`src/rtl/nco_phase_accum_if.sv`:
```
// Config and sample port bundle for nco_phase_accum.
//   cfg_valid/cfg_ready : config handshake (source -> accumulator)
//   cfg_ftw / cfg_poff  : tuning word and phase offset, ACC_W bits each
//   cfg_sync            : 1 = apply at next accumulator wrap, 0 = apply now
//   idx_out / idx_valid : table index and new-sample strobe
//   wrap                : the step that produced this sample overflowed
// master = config source / index sink, slave = the accumulator.
interface nco_phase_accum_if #(
   parameter int unsigned ACC_W = 32,
   parameter int unsigned IDX_W = 8
);
   logic             cfg_valid;
   logic             cfg_ready;
   logic [ACC_W-1:0] cfg_ftw;
   logic [ACC_W-1:0] cfg_poff;
   logic             cfg_sync;
   logic [IDX_W-1:0] idx_out;
   logic             idx_valid;
   logic             wrap;

   modport master (
      output cfg_valid, cfg_ftw, cfg_poff, cfg_sync,
      input  cfg_ready, idx_out, idx_valid, wrap
   );

   modport slave (
      input  cfg_valid, cfg_ftw, cfg_poff, cfg_sync,
      output cfg_ready, idx_out, idx_valid, wrap
   );
endinterface

```
`src/rtl/nco_phase_accum.sv`:
```
// NCO phase accumulator: integrates a tuning word, adds phase offset and
// optional LFSR dither, and emits the top IDX_W phase bits as a table index.
// Ports:
//   clk       : rising-edge clock
//   rst       : synchronous active-low reset
//   en        : take one accumulator step this cycle
//   phase_clr : zero the accumulator (wins over en), applies a pending config
//   bus       : config handshake and index output (nco_phase_accum_if.slave)
module nco_phase_accum #(
   parameter int unsigned ACC_W  = 32,
   parameter int unsigned IDX_W  = 8,
   parameter int unsigned DITH_W = 0
) (
   input  logic clk,
   input  logic rst,
   input  logic en,
   input  logic phase_clr,
   nco_phase_accum_if.slave bus
);

   localparam logic [15:0] LFSR_SEED = 16'hACE1;
   // Selects the low DITH_W lfsr bits; all-zero when dither is disabled.
   localparam logic [15:0] DITH_MASK = 16'((17'd1 << DITH_W) - 17'd1);
   localparam bit          DITH_EN   = (DITH_W != 0);

   logic [ACC_W-1:0] acc_q,      acc_d;
   logic [ACC_W-1:0] ftw_q,      ftw_d;
   logic [ACC_W-1:0] poff_q,     poff_d;
   logic [ACC_W-1:0] sh_ftw_q,   sh_ftw_d;
   logic [ACC_W-1:0] sh_poff_q,  sh_poff_d;
   logic             pending_q,  pending_d;
   logic [15:0]      lfsr_q,     lfsr_d;
   logic [IDX_W-1:0] idx_q,      idx_d;
   logic             valid_q,    valid_d;
   logic             wrap_q,     wrap_d;
   logic             ready_q,    ready_d;

   logic [ACC_W:0]   sum;
   logic [ACC_W-1:0] phase;
   logic [ACC_W-1:0] dith;
   logic             lfsr_fb;
   logic             accept;
   logic             apply;

   // State registers
   always_ff @(posedge clk) begin
      if (!rst) begin
         acc_q     <= '0;
         ftw_q     <= '0;
         poff_q    <= '0;
         sh_ftw_q  <= '0;
         sh_poff_q <= '0;
         pending_q <= 1'b0;
         lfsr_q    <= LFSR_SEED;
         idx_q     <= '0;
         valid_q   <= 1'b0;
         wrap_q    <= 1'b0;
         ready_q   <= 1'b0;
      end else begin
         acc_q     <= acc_d;
         ftw_q     <= ftw_d;
         poff_q    <= poff_d;
         sh_ftw_q  <= sh_ftw_d;
         sh_poff_q <= sh_poff_d;
         pending_q <= pending_d;
         lfsr_q    <= lfsr_d;
         idx_q     <= idx_d;
         valid_q   <= valid_d;
         wrap_q    <= wrap_d;
         ready_q   <= ready_d;
      end
   end

   // Step, config accept and coherent apply
   always_comb begin
      acc_d     = acc_q;
      ftw_d     = ftw_q;
      poff_d    = poff_q;
      sh_ftw_d  = sh_ftw_q;
      sh_poff_d = sh_poff_q;
      pending_d = pending_q;
      lfsr_d    = lfsr_q;
      idx_d     = idx_q;
      valid_d   = 1'b0;
      wrap_d    = 1'b0;
      apply     = 1'b0;

      sum     = {1'b0, acc_q} + {1'b0, ftw_q};
      dith    = ACC_W'(lfsr_q & DITH_MASK);
      phase   = acc_q + poff_q + dith;
      lfsr_fb = lfsr_q[15] ^ lfsr_q[13] ^ lfsr_q[12] ^ lfsr_q[10];
      accept  = bus.cfg_valid & ready_q;

      if (phase_clr) begin
         acc_d = '0;
         apply = pending_q;
      end else if (en) begin
         acc_d   = sum[ACC_W-1:0];
         idx_d   = phase[ACC_W-1 -: IDX_W];
         valid_d = 1'b1;
         wrap_d  = sum[ACC_W];
         if (DITH_EN) begin
            lfsr_d = {lfsr_q[14:0], lfsr_fb};
         end
         apply = pending_q & sum[ACC_W];
      end

      // Apply and accept never coincide: ready is low while pending.
      if (apply) begin
         ftw_d     = sh_ftw_q;
         poff_d    = sh_poff_q;
         pending_d = 1'b0;
      end

      if (accept) begin
         if (bus.cfg_sync) begin
            sh_ftw_d  = bus.cfg_ftw;
            sh_poff_d = bus.cfg_poff;
            pending_d = 1'b1;
         end else begin
            ftw_d  = bus.cfg_ftw;
            poff_d = bus.cfg_poff;
         end
      end

      // Low from a sync accept until one edge after its apply.
      ready_d = ~(pending_q | pending_d);
   end

   assign bus.cfg_ready = ready_q;
   assign bus.idx_out   = idx_q;
   assign bus.idx_valid = valid_q;
   assign bus.wrap      = wrap_q;

endmodule

```
`src/flat_wrapper.sv`:
```
// flat-port wrapper written by rule: the top's interface ports become plain ports
module nco_phase_accum_flat 
#(
   parameter int unsigned ACC_W  = 32,
   parameter int unsigned IDX_W  = 8,
   parameter int unsigned DITH_W = 0
)
  (clk, rst, en, phase_clr, bus_cfg_valid, bus_cfg_ftw, bus_cfg_poff, bus_cfg_sync, bus_cfg_ready, bus_idx_out, bus_idx_valid, bus_wrap);
  nco_phase_accum_if #(.ACC_W(ACC_W), .IDX_W(IDX_W)) bus_i ();
  input  logic clk;
  input  logic rst;
  input  logic en;
  input  logic phase_clr;
  input wire logic [$bits(bus_i.cfg_valid)-1:0] bus_cfg_valid;
  input wire logic [$bits(bus_i.cfg_ftw)-1:0] bus_cfg_ftw;
  input wire logic [$bits(bus_i.cfg_poff)-1:0] bus_cfg_poff;
  input wire logic [$bits(bus_i.cfg_sync)-1:0] bus_cfg_sync;
  output wire logic [$bits(bus_i.cfg_ready)-1:0] bus_cfg_ready;
  output wire logic [$bits(bus_i.idx_out)-1:0] bus_idx_out;
  output wire logic [$bits(bus_i.idx_valid)-1:0] bus_idx_valid;
  output wire logic [$bits(bus_i.wrap)-1:0] bus_wrap;
  assign bus_i.cfg_valid = bus_cfg_valid;
  assign bus_i.cfg_ftw = bus_cfg_ftw;
  assign bus_i.cfg_poff = bus_cfg_poff;
  assign bus_i.cfg_sync = bus_cfg_sync;
  assign bus_cfg_ready = bus_i.cfg_ready;
  assign bus_idx_out = bus_i.idx_out;
  assign bus_idx_valid = bus_i.idx_valid;
  assign bus_wrap = bus_i.wrap;
  nco_phase_accum #(.ACC_W(ACC_W), .IDX_W(IDX_W), .DITH_W(DITH_W)) u_core (.clk(clk), .rst(rst), .en(en), .phase_clr(phase_clr), .bus(bus_i));
endmodule
```
`config.mk`:
```
export PLATFORM = ihp-sg13g2
export DESIGN_NAME = nco_phase_accum_flat
export DESIGN_NICKNAME = d
export VERILOG_FILES = /design/src/rtl/nco_phase_accum_if.sv /design/src/rtl/nco_phase_accum.sv /design/src/flat_wrapper.sv
export SDC_FILE = /design/constraint.sdc
export NUM_CORES = 1
export LEC_CHECK = 0
export ABC_AREA = 1
export ABC_CLOCK_PERIOD_IN_PS = 3000
export BUFFER_PORTS_ARGS = -buffer_cell sg13g2_buf_4
export CAP_MARGIN = 20
export CORE_MARGIN = 18
export CORE_UTILIZATION = 61
export DETAILED_ROUTE_END_ITERATION = 6
export GPL_TIMING_DRIVEN = 1
export PLACE_DENSITY = 0.83
export SLEW_MARGIN = 20
export SYNTH_ARGS = -nofsm -noshare
export SYNTH_HDL_FRONTEND = slang
export SYNTH_SLANG_ARGS = --single-unit
export TNS_END_PERCENT = 100
```
`constraint.sdc`:
```
create_clock -name clk -period 3 [get_ports clk]
set_input_delay 0 -clock clk [delete_from_list [all_inputs] [get_ports clk]]
set_output_delay 0 -clock clk [all_outputs]
set_load 0.01 [all_outputs]
```
After elaboration in Yosys (flattened, before gate mapping)
Cells that the tools add are included.
{"block": "word_totals", "ff_bits": 172, "latchBits": 0, "ram_bits": 0, "rom_bits": 0, "in_bits": 70, "output_inout_bits": 11, "word_cells": 35, "memories": 0}
{"block": "op_classes", "add_sub_neg": 2, "multipliers": 0, "n_div": 0, "order_cmp": 0, "n_eq_ne": 0, "shift": 0, "muxes": 12, "n_bitwise": 7, "reduce_logical": 4}
{"cell": "$mux 32", "n": 6}
{"cell": "$add 32x32->33", "n": 1}
{"cell": "$add 32x32->32", "n": 1}
{"cell": "$mux 1", "n": 6}
{"cell": "$not 1->1", "n": 4}
{"cell": "$reduce_and 2->1", "n": 2}
{"cell": "$reduce_or 3->1", "n": 1}
{"cell": "$and 1x1->1", "n": 2}
{"cell": "$reduce_or 2->1", "n": 1}
{"cell": "$or 1x1->1", "n": 1}

Logic depth before layout (Yosys ltp)
Gate-level depths: netlist of run 1.
{"block": "depth", "depth_word": 9, "mapped_depth": 38, "depth_no_buf": 37}

Worst setup path before layout of run 1
No wires, ideal clock.
{"block": "synth_timing", "kind": "reg2reg", "startpoint": "reg u_core.ftw_q[0]", "endpoint": "reg u_core.ftw_q[22]", "setup_ns": 0.123, "t_arrival_ns": 2.366, "required_ns": 2.877, "setup_slack_ns": 0.511, "path_stages_with_launch": 37, "n_path_buf": 2, "synth_period_minus_slack_ns": 2.489, "path_cell_list": "dfrbpq_1 nand2_2 o21ai_1 nand2_2 nand2_2 nand2_2 o21ai_1 nand3_1 nand2b_2 nand3_1 nand2b_2 nand3_1 nand2_2 nand2_2 nand2_2 nand2_2 nand2_2 nand2_2 nand2_2 nand2_2 nand2_2 nand2_2 nand2_2 nand2_2 nand2_2 nand2_2 nand2_2 nand3_1 nand2_1 nand2_2 nand2_2 nand2_2 buf_16 buf_16 o21ai_1 nor2_2 nor2_2"}
{"block": "synth_between", "elab_chain_cells": 7}
{"item": "start: declaration", "line_no": "nco_phase_accum.sv:27", "source": "logic [ACC_W-1:0] ftw_q, ftw_d;"}
{"item": "start signal: assignment", "line_no": "nco_phase_accum.sv:61", "source": "ftw_q <= ftw_d;"}
{"item": "$add 32x32->33 *", "line_no": "nco_phase_accum.sv:88", "source": "sum = {1'b0, acc_q} + {1'b0, ftw_q};"}
{"item": "$and 1x1->1 *", "line_no": "nco_phase_accum.sv:105", "source": "apply = pending_q & sum[ACC_W];"}
{"item": "$mux 1 *", "line_no": "nco_phase_accum.sv:97", "source": "end else if (en) begin"}
{"item": "$mux 1 *", "line_no": "nco_phase_accum.sv:94", "source": "if (phase_clr) begin"}
{"item": "$mux 32 *", "line_no": "nco_phase_accum.sv:109", "source": "if (apply) begin"}
{"item": "$mux 32", "line_no": "nco_phase_accum.sv:116", "source": "if (bus.cfg_sync) begin"}
{"item": "$mux 32 *", "line_no": "nco_phase_accum.sv:115", "source": "if (accept) begin"}
Mark *: on every way between the ends. The rest lies on a longest branch, timed or not.
A chain may end at the register's enable or synchronous reset.

Worst setup path after layout of run 1
{"block": "layout_timing", "startpoint": "reg u_core.ftw_q[1]", "endpoint": "reg u_core.poff_q[28]"}
{"block": "layout_between", "elab_chain_cells": 7}
{"item": "$add 32x32->33 *", "line_no": "nco_phase_accum.sv:88"}
{"item": "$and 1x1->1 *", "line_no": "nco_phase_accum.sv:105"}
{"item": "$mux 1 *", "line_no": "nco_phase_accum.sv:97"}
{"item": "$mux 1 *", "line_no": "nco_phase_accum.sv:94"}
{"item": "$mux 32 *", "line_no": "nco_phase_accum.sv:109"}
{"item": "$mux 32", "line_no": "nco_phase_accum.sv:116"}
{"item": "$mux 32 *", "line_no": "nco_phase_accum.sv:115"}
{"item": "end signal: assignment", "line_no": "nco_phase_accum.sv:62", "source": "poff_q <= poff_d;"}
{"item": "end: declaration", "line_no": "nco_phase_accum.sv:28", "source": "logic [ACC_W-1:0] poff_q, poff_d;"}
Marks and branches as above.

==> results of run 1 <==
==> path summary, 6_finish.rpt <==
| path | endpoint | slack, ps | cells after the start |
|---|---|---|---|
| worst max-delay path | u_core.poff_q[28]$_SDFF_PN0_ | 140 | 37 |
| worst min-delay path | u_core.sh_ftw_q[30]$_SDFFE_PN0P_ | 70 | 4 |
| worst max register to register | u_core.poff_q[28]$_SDFF_PN0_ | 140 | 37 |
| worst min register to register | u_core.sh_poff_q[1]$_SDFFE_PN0P_ | 310 | 2 |
==> power breakdown <==
group / switching, mW / total, mW / internal (mW)
combinational: 0.270 / 0.504 / 0.234
sequential: 0.0470 / 3.27 / 3.23
clock: 0.771 / 2.36 / 1.59
total: 1.09 / 6.14 / 5.05
==> per-layer routing <==
metal | vias to the layer above | part of all wire, % | global-route usage [%]
Metal1 | 5336 | - | -
Metal2 | 4591 | 53 | 29.3
Metal3 | 376 | 41 | 17.2
Metal4 | 2 | 5.8 | 0.544
Metal5 | - | 0.081 | 0
==> per-stage QoR <==
| stage | cell area, um2 | instances | setup TNS (ps) |
|---|---|---|---|
| final | 24900 | 1865 | 0 |
| after global routing | 24900 | 1865 | -2120 |
| after CTS | 24400 | 1842 | 0 |
| after detailed placement | 21500 | 1702 | -249 |
| after global placement | 21500 | 1701 | 0 |
| after floorplan | 20500 | 1590 | 0 |
==> area by class of cell <==
cell class / count / area (um2) / area share (%)
clock buffer: 49 / 1500 / 6.04
clock inverter: 12 / 65.3 / 0.262
inverter: 151 / 824 / 3.31
multi-input combinational: 1026 / 9150 / 36.7
sequential: 172 / 8430 / 33.9
tie: 172 / 1250 / 5.01
timing repair buffer: 283 / 3680 / 14.8
==> state kept, by name (all words and copies together) (netlist names) <==
name,cells
u_core.bus.idx_valid,1
u_core.pending_q,1
u_core.poff_q,32
u_core.sh_ftw_q,32
u_core.bus.cfg_ready,1
u_core.bus.wrap,1
u_core.acc_q,32
u_core.sh_poff_q,32
u_core.bus.idx_out,8
u_core.ftw_q,32
==> cell usage in the layout, fill, tap and decap left out, types with 2 or more instances in the layout <==
| cell type | n |
|---|---|
| xor2_1 | 19 |
| o21ai_1 | 167 |
| dfrbpq_2 | 4 |
| nand2b_2 | 2 |
| inv_1 | 162 |
| nand2_2 | 26 |
| buf_2 | 3 |
| nor2_2 | 119 |
| dlygate4sd3_1 | 78 |
| tiehi | 172 |
| nor2b_1 | 53 |
| a21o_1 | 3 |
| dfrbpq_1 | 168 |
| nand3_1 | 19 |
| nand2b_1 | 33 |
| buf_4 | 84 |
| xnor2_1 | 17 |
| buf_8 | 47 |
| nor3_1 | 7 |
| nand4_1 | 2 |
| buf_16 | 18 |
| a22oi_1 | 26 |
| nor2b_2 | 5 |
| nor2_1 | 113 |
| buf_1 | 102 |
| a21oi_1 | 120 |
| nand2_1 | 289 |
==> worst reg2reg max path: cells and delay by family, from the launching register on <==
kind                   cells  stage delay (ps)
AO/OA/AOI/OAI              2              260
buffers and inverters      2              300
flip-flops                 1              210
AND/OR/NAND/NOR           33             1970
==> timing repair <==
action | 4_1_cts | 5_1_grt
setup buffers | 1 | 24
endpoints found under the setup margin | 16 | 64
resized for setup | 0 | 57
pin swaps | 1 | 24
hold endpoints to repair | 142 | 0
hold buffers | 78 | 0
==> cells by family after synthesis <==
family	share of synthesized area, %
and+or+nand+nor	29.4
AOI/OAI and AO/OA	15.2
DFF	43.8
other	0.0377
buffers and inverters	8.85
xor gates and xnor gates	2.72
==> reports/qor.tcl, run 1 <==
set qor(run_status) {finished with violations}
set qor(violations) {max-fanout violations}
set qor(setup_slack_ps) 145
set qor(synth_flop_cell) {dfrbpq_1}
set qor(slew_worst_pin_ps) 759
set qor(metal3RoutedLength_um) 16200
set qor(drt_wl_total_um) 39600
set qor(slew_violations) 0
set qor(final_core_utilization_pct) 80.9
set qor(cts_tree) {done}
set qor(diodes) 0
set qor(synthTopCellsByArea) {dfrbpq_1 44%, nand2_1 11%, o21ai_1 7.9%}
set qor(crit_path_max_fanout) 8
set qor(ys_types) 26
set qor(num-nets-final) 1925
set qor(crit_buf_inv) 2
set qor(final.min_clock_period_ps) 2860
set qor(yosys_warnings) 1
set qor(ios) 81
set qor(startpoint) {u_core.ftw_q[1]$_SDFF_PN0_}
set qor(static-leakage-power_nw) 574
set qor(max-slew-margin-rel_pct) 69.7
set qor(initial_core_util_pct) 62.5
set qor(yosys_register_bits) 172
set qor(worstPathArrival_ps) 3100
set qor(pre_cts_ws_ps) -34.5
set qor(timing.final.crit_share_pct) 95.2
set qor(synth.most_common_cell) {nand2_1}
set qor(setup_viol) 0
set qor(post_synth_instance_area_um2) 19200
set qor(min_from) {bus_cfg_sync}
set qor(tapCellCount) 0
set qor(drc) 0
set qor(crit_path_start_kind) {flop}
set qor(avgSynthCellArea_um2) 13.6
set qor(grt_start_max_net_pins) 17
set qor(cts.reportedPaths.clkPinSlew_ps) 30
set qor(yosysSeqAreaShare_pct) 43.8
set qor(h-tree-depth) 5
set qor(track_usage_pct) 11.4
set qor(number_of_antenna_violations_at_the_first_check_in_global_routing) 0
set qor(die_h_um) 214
set qor(worst_hold_path_type) {in -> reg}
set qor(cpPeakStageDelay_ps) 210
set qor(worstSkewPairLatency_ps) 370
set qor(num_vias) 10300
set qor(crit_path_top_delay_cell) {dfrbpq_1}
set qor(hpwlAfterDp_um) 28600
set qor(cts_num_sinks) 172
set qor(dr.pass1.iters) 5
set qor(worst_ir_drop_vdd_uv) 6550
set qor(place.port_buffers) 80
set qor(timing.clock.skew_ps) 7.80
set qor(drv.max_cap_violation_count) 0
set qor(fp.dieArea_um2) 45600
set qor(synth.top_cell.area_share_pct) 43.8
set qor(grt.overflow.total) 0
set qor(grt_pass1_vias) 10000
set qor(cts-buffers-inserted) 49
set qor(end_kind) {flop}
set qor(fp.coreArea_um2) 30800
set qor(ant_nets) 0
set qor(via_per_inst) 5.53
set qor(die_w_um) 214
set qor(whs_ps) 66.8
set qor(dr.first_iter.drc_count) 611
set qor(crit_required_ps) 3240
set qor(synthesis.instances) 1419
set qor(finalHoldViolCount) 0
set qor(timing.critical_path.max_delay_family) {simple AND/OR/NAND/NOR gates}
set qor(number_of_max_fanout_violations_in_the_final_report) 1
set qor(cts-root-buf) {buf_8}
set qor(routed_wl_per_cell_um) 21.2
set qor(row_count) 46
set qor(synth_commonest_cells) {290 x nand2_1, 172 x dfrbpq_1, 167 x o21ai_1}
set qor(gp_routability_congestion) 0.500
set qor(wirelength_metal2_um) 21000
set qor(design_power_total_mw) 6.14
set qor(pwr_density_cell_nw_per_um2) 247
set qor(critical_path.most_common_cell) {nand2_2}
set qor(grt_pass1_wl_um) 61900
set qor(cts-root-to-sink-buffers) 3
set qor(rsz0062_at_grt) {yes}
set qor(synth_top_cell_by_area) {dfrbpq_1}
set qor(max_clock_freq_mhz) 350
set qor(criticalPathCategory) {reg -> reg}
set qor(post_route_cells_drive_above_1_share_pct) 16.7
set qor(flow.area_growth_from_synthesis_pct) 29.4
set qor(n_fill_cell) 1183
set qor(route.metal4.wl_um) 2300
set qor(critical_path.reg2reg.startpoint) {u_core.ftw_q[1]$_SDFF_PN0_}
Note: power is estimated with default switching activity, not from simulation.
==> run 2: changes to the inputs <==
--- a/config.mk
+++ b/config.mk
@@ -7,10 +7,11 @@
 export LEC_CHECK = 0
 export ABC_AREA = 1
 export ABC_CLOCK_PERIOD_IN_PS = 3000
-export BUFFER_PORTS_ARGS = -buffer_cell sg13g2_buf_4
+export BUFFER_PORTS_ARGS = -buffer_cell sg13g2_buf_2
 export CAP_MARGIN = 20
 export CORE_MARGIN = 18
 export CORE_UTILIZATION = 61
+export CTS_BUF_LIST = sg13g2_buf_2 sg13g2_buf_4 sg13g2_buf_8
 export DETAILED_ROUTE_END_ITERATION = 6
 export GPL_TIMING_DRIVEN = 1
 export PLACE_DENSITY = 0.83
==> reports/qor.tcl, run 2 (synthesis gave the netlist of run 1 again) <==
set qor(number_of_max_fanout_violations_in_the_final_report) 1 ;# unchanged
set qor(power.net_switching_mw) 1.02 ;# -6.6%
set qor(mostFrequentLayoutCell) {nand2_1}
set qor(crit_path_max_fanout) 8 ;# unchanged
set qor(reg_power_share_pct) 58.0 ;# +4.7 points
set qor(max_clock_freq_mhz) 351 ;# +0.11%
set qor(critical_path.most_common_cell) {nand2_2}
set qor(violations) {max-fanout violations}
set qor(h-tree-depth) 5 ;# unchanged
set qor(whs_ps) 78.0 ;# +11.1 ps
set qor(drv.max_cap_violation_count) 0 ;# unchanged
set qor(multi_input_area_um2) 9130 ;# -0.22%
set qor(initial_core_util_pct) 62.5 ;# unchanged
set qor(num_vias) 10100 ;# -1.5%
set qor(worst_hold_path_type) {in -> reg}
set qor(post_route_cells_drive_above_1_share_pct) 16.4 ;# -0.30 points
set qor(cts.reportedPaths.clkPinSlew_ps) 30 ;# about the same
set qor(combPwrFrac_pct) 8.1 ;# about the same
set qor(global_route.usage.metal3_pct) 17.4 ;# +0.24 points
set qor(die_w_um) 214 ;# unchanged
set qor(timing.clock.skew_ps) 7.62 ;# -0.184 ps
set qor(track_usage_pct) 11.2 ;# -0.19 points
set qor(grt_pass1_vias) 10200 ;# +1.6%
set qor(slew_worst_pin_ps) 582 ;# -177 ps
set qor(cts-root-buf) {buf_8}
set qor(layout.area.seq_um2) 8440 ;# about the same
set qor(final_cells) 1856 ;# -0.48%
set qor(run_status) {finished with violations}
set qor(place.port_buffers) 80 ;# unchanged
set qor(crit_required_ps) 3180 ;# -60 ps
set qor(grt_util_metal4_pct) 0.126 ;# -0.42 points
set qor(dr.first_iter.drc_count) 514 ;# -16%
set qor(ant_nets) 0 ;# unchanged
set qor(worst_ir_drop_vdd_uv) 5550 ;# -15%
set qor(setup_slack_ps) 148 ;# +2.99 ps
set qor(rsz0062_at_grt) {yes}
set qor(diodes) 0 ;# unchanged
set qor(gp_routability_congestion) 0.503 ;# +0.56%
set qor(fp.coreArea_um2) 30800 ;# unchanged
set qor(final.min_clock_period_ps) 2850 ;# -2.99 ps
set qor(crit_path_top_delay_cell) {dfrbpq_2}
set qor(criticalPathCategory) {reg -> reg}
set qor(crit_path_start_kind) {flop}
set qor(via_per_inst) 5.47 ;# -1.0%
set qor(grt_start_max_net_pins) 17 ;# unchanged
set qor(max-slew-margin-rel_pct) 76.8 ;# +7.1 points
set qor(drt_wl_total_um) 38700 ;# -2.1%
set qor(number_of_antenna_violations_at_the_first_check_in_global_routing) 0 ;# unchanged
set qor(cts_tree) {done}
set qor(gr-usage-metal2_pct) 28.6 ;# -0.78 points
set qor(dr.pass1.iters) 4 ;# -1
set qor(placed_cells) 1705 ;# +0.18%
set qor(worstPathArrival_ps) 3030 ;# -70 ps
set qor(pwr_density_cell_nw_per_um2) 237 ;# -3.8%
set qor(global_route.peak_usage_layer) {Metal2}
set qor(reg2reg_setup_slack_ps) 150 ;# about the same
set qor(cellInternalPower_mw) 4.63 ;# -8.4%
set qor(cts_num_sinks) 172 ;# unchanged
set qor(pre_cts_ws_ps) 39.9 ;# +74.4 ps
set qor(pwr-share-clk_pct) 33.9 ;# -4.6 points
set qor(cts-buffers-inserted) 49 ;# unchanged
set qor(n_fill_cell) 1342 ;# +13%
set qor(end_kind) {flop}
set qor(final_core_utilization_pct) 77.3 ;# -3.6 points
set qor(num-nets-final) 1916 ;# -0.47%
set qor(timing.final.crit_share_pct) 95.1 ;# -0.10 points
set qor(static-leakage-power_nw) 596 ;# +3.9%
set qor(worstSkewPairLatency_ps) 310 ;# -60 ps
set qor(cts-root-to-sink-buffers) 3 ;# unchanged
set qor(hpwlAfterDp_um) 28700 ;# +0.11%
set qor(row_count) 46 ;# unchanged
set qor(fp.dieArea_um2) 45600 ;# unchanged
set qor(flow.area_growth_from_synthesis_pct) 23.7
set qor(cpPeakStageDelay_ps) 190 ;# -20 ps
set qor(most-common-layout-cells) {286 x nand2_1, 172 x tiehi, 167 x o21ai_1, 167 x dfrbpq_1, 163 x inv_1}
set qor(power.switching_fraction_pct) 18.0 ;# +0.28 points
set qor(grt.overflow.total) 0 ;# unchanged
set qor(die_h_um) 214 ;# unchanged
set qor(drc) 0 ;# unchanged
set qor(slew_violations) 0 ;# unchanged
set qor(ios) 81 ;# unchanged
set qor(grt_pass1_wl_um) 61300 ;# -1.0%
set qor(routed_wl_per_cell_um) 20.9 ;# -1.7%
set qor(setup_viol) 0 ;# unchanged
set qor(finalHoldViolCount) 0 ;# unchanged
set qor(tapCellCount) 0 ;# unchanged
-- run 2: cell type report --
class                           instances  share of cell area (%)
Clock inverter                         12                   0.274
Timing Repair Buffer                  274                    12.4
Tie cell                              172                    5.24
Clock buffer                           49                    4.86
Sequential cell                       172                    35.4
Multi-Input combinational cell       1026                    38.4
Inverter                              151                    3.45
-- run 2: worst paths after layout --
kind | start | endpoint | cells past startpoint
worst max-delay path | u_core.acc_q[0]$_SDFFE_PP0P_ | u_core.ftw_q[23]$_SDFF_PN0_ | 37
worst min-delay path | rst | u_core.poff_q[0]$_SDFF_PN0_ | 3
worst max register to register | u_core.acc_q[0]$_SDFFE_PP0P_ | u_core.ftw_q[23]$_SDFF_PN0_ | 37
worst min register to register | u_core.sh_poff_q[1]$_SDFFE_PN0P_ | u_core.sh_poff_q[1]$_SDFFE_PN0P_ | 2
-- run 2: power groups by stage --
stage	clock [mW]	sequential, mW	combinational [mW]
floorplan	0	3.28	0.277
global placement	0	3.29	0.366
detailed placement	0	3.30	0.378
CTS	1.91	3.27	0.434
global route	2.02	3.28	0.509
finish	1.91	3.27	0.460
-- run 2: critical path, delay by kind of cell, from the launching register on --
family | cells | cell delay [ps]
buffers and inverters | 3 | 270
flip-flops | 1 | 190
AO/OA/AOI/OAI | 3 | 430
AND/OR/NAND/NOR | 31 | 1850
-- run 2: metal layers --
layer	vias up	wire, um
Metal5	-	0
Metal4	0	1790
Metal3	342	16500
Metal2	4490	20500
Metal1	5316	-
-- run 2: metrics by stage --
stage               area [um2]  setup TNS (ps)  total power, mW
floorplan                20500               0             3.56
finish                   23800               0             5.65
CTS                      23400               0             5.62
detailed placement       21100               0             3.68
global placement         21100               0             3.66
global route             23800            -523             5.81
-- run 2: repair_timing --
item | CTS | global route
hold buffers | 66 | 0
setup buffers | 0 | 24
setup endpoints to repair | 0 | 66
hold endpoints to repair | 123 | 0
resized for setup | 0 | 37
==> run 3: changes to the inputs <==
--- a/config.mk
+++ b/config.mk
@@ -10,11 +10,11 @@
 export BUFFER_PORTS_ARGS = -buffer_cell sg13g2_buf_2
 export CAP_MARGIN = 20
 export CORE_MARGIN = 18
-export CORE_UTILIZATION = 61
+export CORE_UTILIZATION = 51
 export CTS_BUF_LIST = sg13g2_buf_2 sg13g2_buf_4 sg13g2_buf_8
 export DETAILED_ROUTE_END_ITERATION = 6
 export GPL_TIMING_DRIVEN = 1
-export PLACE_DENSITY = 0.83
+export PLACE_DENSITY = 0.71
 export SLEW_MARGIN = 20
 export SYNTH_ARGS = -nofsm -noshare
 export SYNTH_HDL_FRONTEND = slang
==> reports/qor.tcl, run 3 (synthesis gave the netlist of run 1 again) <==
set qor(run_status) {finished with violations}
set qor(violations) {max-fanout violations, negative setup slack}
set qor(tapCellCount) 0 ;# unchanged
set qor(crit_path_max_fanout) 3 ;# -5
set qor(post_route_cells_drive_above_1_share_pct) 16.5 ;# +0.056 points
set qor(setup_viol) 1 ;# +1
set qor(cts.reportedPaths.clkPinSlew_ps) 30 ;# about the same
set qor(placed_cells) 1703 ;# -0.12%
set qor(grt_pass1_vias) 9809 ;# -3.6%
set qor(worst_hold_path_type) {in -> reg}
set qor(grt_pass1_wl_um) 57200 ;# -6.7%
set qor(cpPeakStageDelay_ps) 190 ;# about the same
set qor(die_w_um) 230 ;# +7.8%
set qor(final_cells) 1880 ;# +1.3%
set qor(ant_nets) 0 ;# unchanged
set qor(track_usage_pct) 8.91 ;# -2.3 points
set qor(crit_path_top_delay_cell) {dfrbpq_2}
set qor(critical_path.most_common_cell) {buf_1}
set qor(rsz0062_at_grt) {yes}
set qor(max-slew-margin-rel_pct) 54.8 ;# -22 points
set qor(final.min_clock_period_ps) 3060 ;# +207 ps
set qor(routed_wl_per_cell_um) 19.3 ;# -7.7%
set qor(setup-tns-final_ps) -59.7 ;# -59.7 ps
set qor(grt_start_max_net_pins) 17 ;# unchanged
set qor(row_count) 51 ;# +11%
set qor(via_per_inst) 5.18 ;# -5.3%
set qor(cts_tree) {done}
set qor(hpwlAfterDp_um) 27400 ;# -4.4%
set qor(static-leakage-power_nw) 966 ;# +62%
set qor(ios) 81 ;# unchanged
set qor(dr.pass1.iters) 4 ;# unchanged
set qor(most-common-layout-cells) {290 x nand2_1, 172 x tiehi, 168 x dfrbpq_1, 167 x o21ai_1, 163 x inv_1}
set qor(dr.first_iter.drc_count) 398 ;# -23%
set qor(die_h_um) 230 ;# +7.8%
set qor(worstSkewPairLatency_ps) 310 ;# about the same
set qor(cts-buffers-inserted) 49 ;# unchanged
set qor(pre_cts_ws_ps) 51.6 ;# +11.7 ps
set qor(diodes) 0 ;# unchanged
set qor(finalHoldViolCount) 0 ;# unchanged
set qor(drv.max_cap_violation_count) 0 ;# unchanged
set qor(crit_path_start_kind) {flop}
set qor(num-nets-final) 1940 ;# +1.3%
set qor(mostFrequentLayoutCell) {nand2_1}
set qor(slew_violations) 0 ;# unchanged
set qor(num_vias) 9730 ;# -4.1%
set qor(crit_required_ps) 3170 ;# about the same
set qor(number_of_antenna_violations_at_the_first_check_in_global_routing) 0 ;# unchanged
set qor(number_of_max_fanout_violations_in_the_final_report) 1 ;# unchanged
set qor(initial_core_util_pct) 51.5 ;# -11 points
set qor(cts-root-buf) {buf_8}
set qor(timing.clock.skew_ps) 5.90 ;# -1.73 ps
set qor(pwr_density_cell_nw_per_um2) 233 ;# -1.9%
set qor(gp_routability_congestion) 0.503 ;# about the same
set qor(fp.coreArea_um2) 37400 ;# +21%
set qor(critical_path.reg2reg.startpoint) {u_core.acc_q[1]$_SDFFE_PP0P_}
set qor(cts_num_sinks) 172 ;# unchanged
set qor(timing.critical_path.max_delay_family) {buffers and inverters}
set qor(end_kind) {flop}
set qor(min_from) {bus_cfg_sync}
set qor(drc) 0 ;# unchanged
set qor(h-tree-depth) 5 ;# unchanged
set qor(setup_slack_ps) -59.7 ;# -207 ps
set qor(max_clock_freq_mhz) 327 ;# -6.8%
set qor(startpoint) {u_core.acc_q[1]$_SDFFE_PP0P_}
set qor(fp.dieArea_um2) 53000 ;# +16%
set qor(worstPathArrival_ps) 3230 ;# +200 ps
set qor(worst_ir_drop_vdd_uv) 7880 ;# +42%
set qor(drt_wl_total_um) 36200 ;# -6.5%
set qor(slew_worst_pin_ps) 1130 ;# +552 ps
set qor(grt.overflow.total) 0 ;# unchanged
set qor(design_power_total_mw) 5.65 ;# about the same
set qor(place.port_buffers) 80 ;# unchanged
set qor(cts-root-to-sink-buffers) 3 ;# unchanged
set qor(whs_ps) 142 ;# +63.6 ps
set qor(flow.area_growth_from_synthesis_pct) 26.2
set qor(crit_buf_inv) 16 ;# +13
set qor(criticalPathCategory) {reg -> reg}
set qor(timing.final.crit_share_pct) 102 ;# +6.9 points
[run 3: changes by cell type in the layout (fill, tap and decap cells not counted), sizes merged]
cell	before	now
buf	257	279
dlygate4sd3	66	68
[run 3: where the power goes]
| group | internal, mW | total, mW | switching (mW) |
|---|---|---|---|
| logic | 0.213 | 0.469 | 0.256 |
| clock network | 1.21 | 1.91 | 0.701 |
| registers | 3.23 | 3.27 | 0.0439 |
[run 3: worst reg2reg max path, delay by kind of cell, from the launching register on]
kind                      cells  stage delay [ps]
xor gates and xnor gates      1              120
buffers and inverters        16             1180
and+or+nand+nor              18             1140
DFF                           1              190
AOI/OAI and AO/OA             3              320
[run 3: final timing paths]
| kind | to | slack [ps] | cells past startpoint |
|---|---|---|---|
| hold reg to reg | u_core.sh_poff_q[1]$_SDFFE_PN0P_ | 290 | 2 |
| hold / removal | u_core.ftw_q[31]$_SDFF_PN0_ | 140 | 7 |
| setup / recovery | u_core.acc_q[20]$_SDFFE_PP0P_ | -60 | 38 |
| setup reg to reg | u_core.acc_q[20]$_SDFFE_PP0P_ | -60 | 38 |
[run 3: area by class of cell]
class / count / area [um2]
fill: 1936 / 13100
multi-input combinational: 1026 / 9140
sequential: 172 / 8430
timing repair buffer: 298 / 3410
tie: 172 / 1250
clock buffer: 49 / 1160
inverter: 151 / 822
clock inverter: 12 / 65.3
[run 3: layer usage]
metal   routed length [um]  track usage, %  vias up  share of wire (%)
Metal1                   -               -     5359                  -
Metal2               18500            20.2     4221                 51
Metal3               16900            15.8      148                 47
Metal4                 843               0        2                2.3
Metal5                   1               0        -             0.0028
[run 3: through the flow]
step	area, um2	util (%)
5_1_grt	24300	64.9
2_1_floorplan	20500	-
6_report	24300	64.9
3_5_place_dp	21200	56.6
4_1_cts	23500	62.8
3_3_place_gp	21200	56.6
[run 3: repair_timing]
| item | CTS | global route |
|---|---|---|
| setup endpoints to repair | 0 | 64 |
| resized for setup | 0 | 59 |
| setup buffers | 0 | 48 |
| hold buffers | 68 | 0 |
| endpoints found under the hold margin | 132 | 0 |
